`config.mk`:
```
export PLATFORM = ihp-sg13g2
export DESIGN_NAME = projection_in_wrapper
export DESIGN_NICKNAME = d
export VERILOG_FILES = /design/src/rtl/projection_in_wrapper.sv
export SDC_FILE = /design/constraint.sdc
export NUM_CORES = 1
export LEC_CHECK = 0
export CAP_MARGIN = 25
export CORE_MARGIN = 20
export CORE_UTILIZATION = 35
export CTS_CLUSTER_SIZE = 7
export DETAILED_ROUTE_END_ITERATION = 16
export DONT_BUFFER_PORTS = 1
export GPL_TIMING_DRIVEN = 0
export MAX_ROUTING_LAYER = Metal4
export SYNTH_ARGS = -nofsm -noshare
export SYNTH_HDL_FRONTEND = slang
export SYNTH_SLANG_ARGS = --single-unit
export TNS_END_PERCENT = 5
```
`constraint.sdc`:
```
create_clock -name aclk -period 1.88 [get_ports aclk]
set_input_delay 0.47 -clock aclk [delete_from_list [all_inputs] [get_ports aclk]]
set_output_delay 0.47 -clock aclk [all_outputs]
set_load 0.005 [all_outputs]
```
`src/rtl/projection_in_wrapper.sv`:
```
// Receive-side LII wrapper: destination filter, small FWFT FIFO, TW-bit payload unpack.
// Optional receive statistics are enabled by defining LII_RX_STATS_EN.
module projection_in_wrapper #(
  parameter int         PW      = 128,
  parameter int         TW      = 72,
  parameter int         DEPTH   = 4,
  parameter logic [7:0] PAGE_ID = 8'h01
) (
  input  logic          aclk,
  input  logic          arst,
  input  logic [PW-1:0] lii_in_p0_tdata,
  input  logic          lii_in_p0_tvalid,
  output logic          lii_in_p0_tready,
  input  logic [7:0]    lii_in_p0_src,
  input  logic [7:0]    lii_in_p0_dst,
  output logic [TW-1:0] triangle_3d_stream_tdata,
  output logic          triangle_3d_stream_tvalid,
  input  logic          triangle_3d_stream_tready,
  output logic          ce,
  output logic          drop_pulse
`ifdef LII_RX_STATS_EN
  ,
  output logic [31:0]   stat_rx_cnt,
  output logic [31:0]   stat_drop_cnt,
  output logic [7:0]    stat_last_src
`endif
);

  localparam int AW = $clog2(DEPTH);
  localparam int CW = AW + 1;
  localparam logic [CW-1:0] FULL_CNT = CW'(DEPTH);

  logic [TW-1:0] r_mem [DEPTH];
  logic [AW-1:0] r_wr_ptr;
  logic [AW-1:0] r_rd_ptr;
  logic [CW-1:0] r_count;
  logic          r_drop;

  logic w_full;
  logic w_empty;
  logic w_in_hs;
  logic w_dst_match;
  logic w_wr;
  logic w_drop;
  logic w_rd;

  assign w_full      = (r_count == FULL_CNT);
  assign w_empty     = (r_count == '0);
  assign w_dst_match = (lii_in_p0_dst == PAGE_ID);

  // No full pass-through: a pop while full only frees a slot on the next cycle.
  assign lii_in_p0_tready = !w_full && !arst;
  assign w_in_hs          = lii_in_p0_tvalid && lii_in_p0_tready;
  assign w_wr             = w_in_hs && w_dst_match;
  assign w_drop           = w_in_hs && !w_dst_match;

  assign triangle_3d_stream_tvalid = !w_empty && !arst;
  assign triangle_3d_stream_tdata  = r_mem[r_rd_ptr];
  assign w_rd                      = triangle_3d_stream_tvalid && triangle_3d_stream_tready;
  assign ce                        = !w_empty && !arst;
  assign drop_pulse                = r_drop;

  always_ff @(posedge aclk) begin
    if (w_wr) begin
      r_mem[r_wr_ptr] <= lii_in_p0_tdata[TW-1:0];
    end
  end

  always_ff @(posedge aclk) begin
    if (arst) begin
      r_wr_ptr <= '0;
      r_rd_ptr <= '0;
      r_count  <= '0;
      r_drop   <= 1'b0;
    end else begin
      r_drop <= w_drop;
      if (w_wr) begin
        r_wr_ptr <= r_wr_ptr + AW'(1);
      end
      if (w_rd) begin
        r_rd_ptr <= r_rd_ptr + AW'(1);
      end
      case ({w_wr, w_rd})
        2'b10:   r_count <= r_count + CW'(1);
        2'b01:   r_count <= r_count - CW'(1);
        default: r_count <= r_count;
      endcase
    end
  end

  generate
    if (TW < PW) begin : g_hi_bits
      logic w_unused_hi;
      assign w_unused_hi = ^lii_in_p0_tdata[PW-1:TW];
    end
  endgenerate

`ifdef LII_RX_STATS_EN
  logic [31:0] r_stat_rx_cnt;
  logic [31:0] r_stat_drop_cnt;
  logic [7:0]  r_stat_last_src;

  // Last source tracks every consumed flit, including filtered ones.
  always_ff @(posedge aclk) begin
    if (arst) begin
      r_stat_rx_cnt   <= '0;
      r_stat_drop_cnt <= '0;
      r_stat_last_src <= '0;
    end else begin
      if (w_wr) begin
        r_stat_rx_cnt <= r_stat_rx_cnt + 32'd1;
      end
      if (w_drop) begin
        r_stat_drop_cnt <= r_stat_drop_cnt + 32'd1;
      end
      if (w_in_hs) begin
        r_stat_last_src <= lii_in_p0_src;
      end
    end
  end

  assign stat_rx_cnt   = r_stat_rx_cnt;
  assign stat_drop_cnt = r_stat_drop_cnt;
  assign stat_last_src = r_stat_last_src;
`else
  logic w_unused_src;
  assign w_unused_src = ^lii_in_p0_src;
`endif

endmodule

```
==> results of run 1 <==
-- kinds of logic (layout without fill, tap and decap cells) --
logic type / Yosys count / after routing
buf+inv: 55 / 161
other cells: 1 / 298
mux: 360 / 360
flops: 298 / 298
xor+xnor: 4 / 4
simple gates: 33 / 33
compound gates: 10 / 10
-- worst paths after layout --
kind | start | end | slack (ps) | cells after the start
max | flop | triangle_3d_stream_tdata[12] | 120 | 4
min | lii_in_p0_tdata[53] | r_mem[3][53] | 270 | 1
max reg2reg | r_count[1] | r_mem[1][15] | 130 | 9
min reg2reg | r_mem[2][30] | r_mem[2][30] | 310 | 1
-- cell type report --
class | count | area [um^2]
Fill cell | 3745 | 38000
Multi-Input combinational cell | 407 | 8460
Timing Repair Buffer | 49 | 615
Buffer | 50 | 831
Tie cell | 298 | 2160
Sequential cell | 298 | 14600
Clock buffer | 58 | 2410
Inverter | 4 | 21.8
-- flip-flops by register name, summed over array words and instances, names as in the netlist, named ones only --
name        flops
r_rd_ptr        2
r_wr_ptr        2
r_mem         288
drop_pulse      1
r_count         3
-- through the flow --
stage,setup TNS (ps),power (mW),setup slack [ps],instance area (um^2),hold WS (ps)
finish,0,14.9,120,29100,265
global route,0,15.2,0.761,29100,205
CTS,0,15.0,4.30,29100,220
detailed placement,-109340,8.88,-541,26400,309
global placement,-4260,8.88,-149,26100,308
floorplan,0,8.86,408,26100,299
-- timing repair --
item | CTS | global route
pin swaps | 0 | 0
resized for setup | 54 | 18
gates cloned | 0 | 0
endpoints found under the setup margin | 287 | 120
setup buffers | 0 | 0
endpoints found under the hold margin | 0 | 0
-- cells in the final DEF (no fill, tap or decap) --
master | Yosys | layout
nand2b_1 | 4 | 4
nor3_2 | 1 | 1
nor3_1 | 2 | 2
a21oi_1 | 4 | 4
inv_1 | 4 | 4
buf_16 | 0 | 48
nor2b_1 | 2 | 2
mux4_1 | 72 | 72
tiehi | 1 | 298
a21o_1 | 1 | 1
and3_1 | 1 | 1
dfrbpq_1 | 298 | 297
nor2_1 | 11 | 11
buf_4 | 10 | 15
nand4_1 | 2 | 2
nand2b_2 | 1 | 1
a221oi_1 | 1 | 1
buf_2 | 1 | 26
xor2_1 | 1 | 1
nor2_2 | 1 | 1
nand3b_1 | 1 | 1
o21ai_1 | 4 | 4
nand2_1 | 2 | 2
mux2_2 | 12 | 12
nand3_1 | 4 | 4
dfrbpq_2 | 0 | 1
buf_8 | 23 | 45
mux2_1 | 276 | 276
nor4_2 | 1 | 1
xnor2_1 | 3 | 3
buf_1 | 17 | 23
-- power by group through the flow --
stage                     sequential, mW  clock (mW)  combinational [mW]
after global routing                8.66        6.40               0.183
after detailed placement            8.73           0               0.153
after global placement              8.73           0               0.151
after CTS                           8.66        6.16               0.154
after floorplan                     8.73           0               0.130
final                               8.66        6.06               0.159
-- metal layers --
metal,wire [um],vias up,track usage (%)
Metal1,-,3685,-
Metal2,24100,3145,15.8
Metal3,20800,18,11.1
Metal4,610,0,0
Metal5,0,-,-
==> key figures, run 1 <==
GRT
  – Pin count of the biggest net entering global routing: 9
  – Total congestion overflow: 0
  – Vias in the first global route: 7,707
  – First-pass GRT wire length: 65,500 um
  – Total track usage: 9.12%
  – Antenna violations before repair: 0

Drt
  – Aggregate routed wire length: 45,500 um
  – Antenna Nets Post-Route: 0
  – DRT Pass-1 Iters: 4
  – Initial drt markers: 203
  – DRC: 0
  – DR vias: 6,848
  – Wire per inst: 39.1 um
  – Via/cell ratio: 5.88

Logic synthesis
  – Avg Inst Size Synth: 31.4 um^2
  – Largest family of logic cells by synthesized area: multiplexers
  – Top cell type by total area after synthesis: dfrbpq_1
  – Most used DFF post-synth: dfrbpq_1
  – Seq/Total Area, Yosys: 61.1%
  – Synth Register Bits: 298
  – Cells after Synth: 761
  – Top-count cell post-synth: dfrbpq_1
  – Top cell type's share of synthesized area: 61.1%
  – Xor/xnor share of the synthesized area: 0.243%
  – Mux contribution to synthesized area: 33.4%
  – Synth unique cells: 29
  – YS warnings: 1
  – Compound-cell area share of the yosys netlist: 0.417%
  – Simple-gate portion of the synthesized area: 1.31%
  – Commonest cells in the netlist: dfrbpq_1, mux2_1, mux4_1
  – Largest cells by area after synthesis: dfrbpq_1, mux2_1, mux4_1
  – Post-Syn Area: 0.0239 mm^2

Layout
  – Final Util: 43.4%
  – Layout Nets: 1,308
  – Share of cells above drive strength 1: 13.0%
  – Antenna diodes: 0
  – Fin cells: 1,164
  – Area growth syn-to-layout: 21.7%

Clocking
  – CTS hold repair buffers: 0
  – TritonCTS Buffers: 52
  – Clk buf depth: 3
  – Clock Pin Slew Worst Setup and Hold Paths: 30 ps
  – CTS H-tree depth: 3
  – CTS tree: done
  – Root Driver: buf_8
  – Clock Latency Late Sink: 330 ps
  – Clk sinks: 298

Flow run
  – Max-cap viol count: 0

Worst setup path
  – Startpoint types: flop
  – Critical path endpoint category: output pin
  – CP max FO: 8
  – WP buf/inv: 3
  – Delay-heaviest family, CP: buffers and inverters
  – Max incr delay on CP: 300 ps
  – Worst path slowest cell: mux4_1
  – CP arrival: 1290 ps
  – CP required: 1410 ps
  – Worst path cell trace: buf_8, buf_1, buf_8, mux4_1
  – Setup CP Type: flop to output pin
  – Cell repeated most along the worst path: buf_8

Power and ir drop
  – Leak: 2590 nW
  – Pint: 12.8 mW
  – Clock group share of total power: 40.7%
  – Switching share of total power: 14.1%
  – Worst vdd ir: 8610 uV
  – Sw power: 2.10 mW
  – Flop pwr share: 58.2%
  – Comb power frac: 1.1%
  – PwrDens: 511 mW/mm^2

Placed design
  – Placed Cells: 1,107
  – Post-DP HPWL: 34,400 um
  – Port buffer count: 0
  – Placer Congestion: 0.635

Run status
  – Status: finished, final reports clean

Floorplan
  – FP Rows: 68
  – Core Box Area: 0.0671 mm^2
  – Die height: 301 um
  – Die X: 301 um
  – Initial Util: 35.6%
  – Die area: 0.0908 mm^2
  – TAP cells: 0
  – Ports: 224

STA
  – Worst slew pin tran: 285 ps
  – Relative slew slack: 88.6%
  – F_max: 0.568 GHz
  – Max-fanout violation count: 0
  – Post-layout min period: 1760 ps
  – Setup-failing EPs final: 0
  – Period utilisation layout: 93.6%
  – Clock Skews: 7.37 ps
  – RSZ-0062 raised after global routing: no
  – Final Max Slew Viols: 0
  – Final Hold Fails: 0

Min path
  – Min-delay worst type: primary input to flop
No activity file was read; power rests on OpenSTA's default activity.
==> run 2: changes to the inputs <==
--- a/config.mk
+++ b/config.mk
@@ -5,9 +5,10 @@
 export SDC_FILE = /design/constraint.sdc
 export NUM_CORES = 1
 export LEC_CHECK = 0
-export CAP_MARGIN = 25
+export CAP_MARGIN = 20
 export CORE_MARGIN = 20
-export CORE_UTILIZATION = 35
+export CORE_UTILIZATION = 40
+export CTS_BUF_LIST = sg13g2_buf_16
 export CTS_CLUSTER_SIZE = 7
 export DETAILED_ROUTE_END_ITERATION = 16
 export DONT_BUFFER_PORTS = 1
==> key figures, run 2 (synthesized netlist as in run 1, its figures left out) <==
Min path
  – Hold path startpoint: r_mem[0][20]
  – Hold path endpoint: r_mem[0][20]
  – Min-delay worst type: flop to flop
  – Hold path depth: 1 (unchanged)

Power and ir drop
  – Clock group share of total power: 42.3% (+1.6 points)
  – Comb power frac: 1.0% (about the same)
  – Leak: 2030 nW (-22%)
  – PwrDens: 522 mW/mm^2 (+2.1%)
  – Sw power: 2.16 mW (+2.8%)
  – Worst vdd ir: 6660 uV (-23%)
  – Pint: 13.1 mW (+2.6%)
  – Flop pwr share: 56.7% (-1.5 points)
  – Switching share of total power: 14.1% (+0.015 points)

Worst setup path
  – CP arrival: 1900 ps (+610 ps)
  – Setup CP Type: primary input to flop
  – Critical path endpoint category: flop
  – Cell repeated most along the worst path: nand3_1
  – WP buf/inv: 4 (+1)
  – Cells on worst reg2reg path: 9 (unchanged)
  – Delay-heaviest family, CP: buffers and inverters
  – Worst path slowest cell: buf_2
  – CP max FO: 8 (unchanged)
  – Worst reg2reg endpoint: r_mem[3][25]
  – Startpoint types: primary input
  – CP required: 2030 ps (+620 ps)
  – Worst path cell trace: nor4_2, nand3_1, nor2_2, nand3_1, buf_4, buf_2, buf_8, buf_1, mux2_1
  – Max incr delay on CP: 220 ps (-80 ps)
  – R2r setup slk: 160 ps (+30 ps)
  – Worst r2r src: r_count[1]

STA
  – Clock Skews: 6.22 ps (-1.16 ps)
  – Final Hold Fails: 0 (unchanged)
  – Max-fanout violation count: 0 (unchanged)
  – Period utilisation layout: 93.2% (-0.41 points)
  – Relative slew slack: 87.7% (-0.94 points)
  – Setup_tns: 0 ps (unchanged)
  – RSZ-0062 raised after global routing: no
  – Final Hold Slack: 313 ps (+48.0 ps)
  – Final Max Slew Viols: 0 (unchanged)
  – Setup-failing EPs final: 0 (unchanged)
  – Post-layout min period: 1750 ps (-7.70 ps)
  – Min setup slack post-route: 128 ps (+7.70 ps)
  – Worst slew pin tran: 309 ps (+23.5 ps)
  – F_max: 0.571 GHz (+0.44%)

GRT
  – Global routing usage on Metal3: 11.9% (+0.80 points)
  – Pin count of the biggest net entering global routing: 9 (unchanged)
  – Busiest grt layer: Metal2
  – First-pass GRT wire length: 64,500 um (-1.5%)
  – GR Util Metal2: 17.4% (+1.6 points)
  – Total congestion overflow: 0 (unchanged)
  – Antenna violations before repair: 0 (unchanged)
  – Total track usage: 9.93% (+0.81 points)
  – Routing usage on Metal4: 0% (unchanged)
  – Vias in the first global route: 7,980 (+3.5%)

Placed design
  – Area of placed instances: 0.0264 mm^2 (unchanged)
  – Place WS: -503 ps (+38.6 ps)
  – Port buffer count: 0 (unchanged)
  – Post-DP HPWL: 32,700 um (-4.8%)
  – Placer Congestion: 0.658 (+3.5%)
  – Placed Cells: 1,107 (unchanged)

Clocking
  – CTS tree: done
  – Clock Pin Slew Worst Setup and Hold Paths: 20 ps (about the same)
  – TritonCTS Buffers: 52 (unchanged)
  – CTS hold repair buffers: 0 (unchanged)
  – Clock Latency Late Sink: 270 ps (-60 ps)
  – Clk sinks: 298 (unchanged)
  – Clk buf depth: 3 (unchanged)
  – Root Driver: buf_16
  – CTS H-tree depth: 3 (unchanged)

Layout
  – Top reg by flops: r_mem
  – Largest register FFs: 288 (unchanged)
  – Top Registers: r_mem (288), r_count (3)
  – Commonest non-fill, non-tap cell in the layout: tiehi
  – Layout Nets: 1,308 (unchanged)
  – Commonest non-fill, non-tap cells in the layout: tiehi, dfrbpq_1, mux2_1, mux4_1, buf_16
  – Area growth syn-to-layout: 22.4%
  – Antenna diodes: 0 (unchanged)
  – Fin cells: 1,164 (unchanged)
  – Share of cells above drive strength 1: 12.7% (-0.26 points)
  – Fin area: 0.0293 mm^2 (+0.55%)

Drt
  – Initial drt markers: 196 (-3.4%)
  – Wire per inst: 37.7 um (-3.4%)
  – Antenna Nets Post-Route: 0 (unchanged)
  – DRT Pass-1 Iters: 4 (unchanged)
  – DR vias: 6,842 (-0.088%)
  – Aggregate routed wire length: 43,900 um (-3.4%)
  – Via/cell ratio: 5.88 (about the same)
  – DRC: 0 (unchanged)

Floorplan
  – Die X: 284 um (-5.6%)
  – FP Rows: 63 (-7.4%)
  – Die height: 284 um (-5.6%)
  – Die area: 0.0809 mm^2 (-11%)
  – Initial Util: 41.1% (+5.5 points)
  – Core Box Area: 0.0582 mm^2 (-13%)
  – Ports: 224 (unchanged)
  – TAP cells: 0 (unchanged)

Run status
  – Status: finished, final reports clean

Flow run
  – Max-cap viol count: 0 (unchanged)
-- run 2: cell types whose count changed in the layout (fill, tap and decap cells not counted), sizes merged --
cell / before / now
inv: 4 / 5
buf: 157 / 156
-- run 2: worst reg2reg max path, stage delays in order (launching register included) --
cell	delay [ps]
dfrbpq_1	210
nor2_1	100
a21o_1	170
nor2_2	90
nand3_1	60
buf_4	110
buf_2	250
buf_8	150
buf_1	240
mux2_1	230
-- run 2: metrics by stage --
step / total power, mW / utilization, %
after floorplan: 8.86 / -
after global placement: 8.88 / 44.8
after detailed placement: 8.88 / 45.4
after CTS: 15.3 / 50.2
after global routing: 15.6 / 50.3
final: 15.3 / 50.3
-- run 2: repair_timing --
action / in CTS / in global routing
setup buffers: 0 / 0
endpoints found under the setup margin: 286 / 179
pin swaps: 0 / 0
gates resized for setup: 46 / 21
-- run 2: area by class of cell --
| cell class | count | area (um^2) |
|---|---|---|
| tie cells | 298 | 2160 |
| flip-flops and latches | 298 | 14600 |
| inverters | 4 | 21.8 |
| clock buffers | 57 | 2590 |
| multi-input cells | 407 | 8460 |
| clock inverters | 1 | 10.9 |
| repair buffers | 49 | 597 |
| fillers | 3011 | 28900 |
| plain buffers | 50 | 826 |
-- run 2: layer usage --
| layer | vias to the layer above | wire (um) |
|---|---|---|
| Metal1 | 3682 | - |
| Metal2 | 3148 | 23700 |
| Metal3 | 12 | 20200 |
| Metal4 | 0 | 25 |
| Metal5 | - | 0 |
-- run 2: worst max-delay path by stage --
| stage | from | slack [ps] | end | cells after the start |
|---|---|---|---|---|
| after floorplan | flop | 410 | triangle_3d_stream_tdata[10] | 3 |
| after global placement | flop | -110 | triangle_3d_stream_tdata[46] | 3 |
| after detailed placement | lii_in_p0_dst[6] | -500 | r_mem[1][45] | 9 |
| after CTS | flop | -10 | triangle_3d_stream_tdata[68] | 4 |
| after global routing | r_count[1] | 2 | r_mem[3][37] | 9 |
| final | lii_in_p0_dst[6] | 130 | r_mem[3][25] | 9 |
-- run 2: power by group through the flow --
stage               Combinational [mW]  Clock (mW)  Sequential [mW]
global placement                 0.150           0             8.73
global route                     0.183        6.77             8.66
CTS                              0.153        6.53             8.66
detailed placement               0.151           0             8.73
finish                           0.158        6.46             8.66
floorplan                        0.130           0             8.73
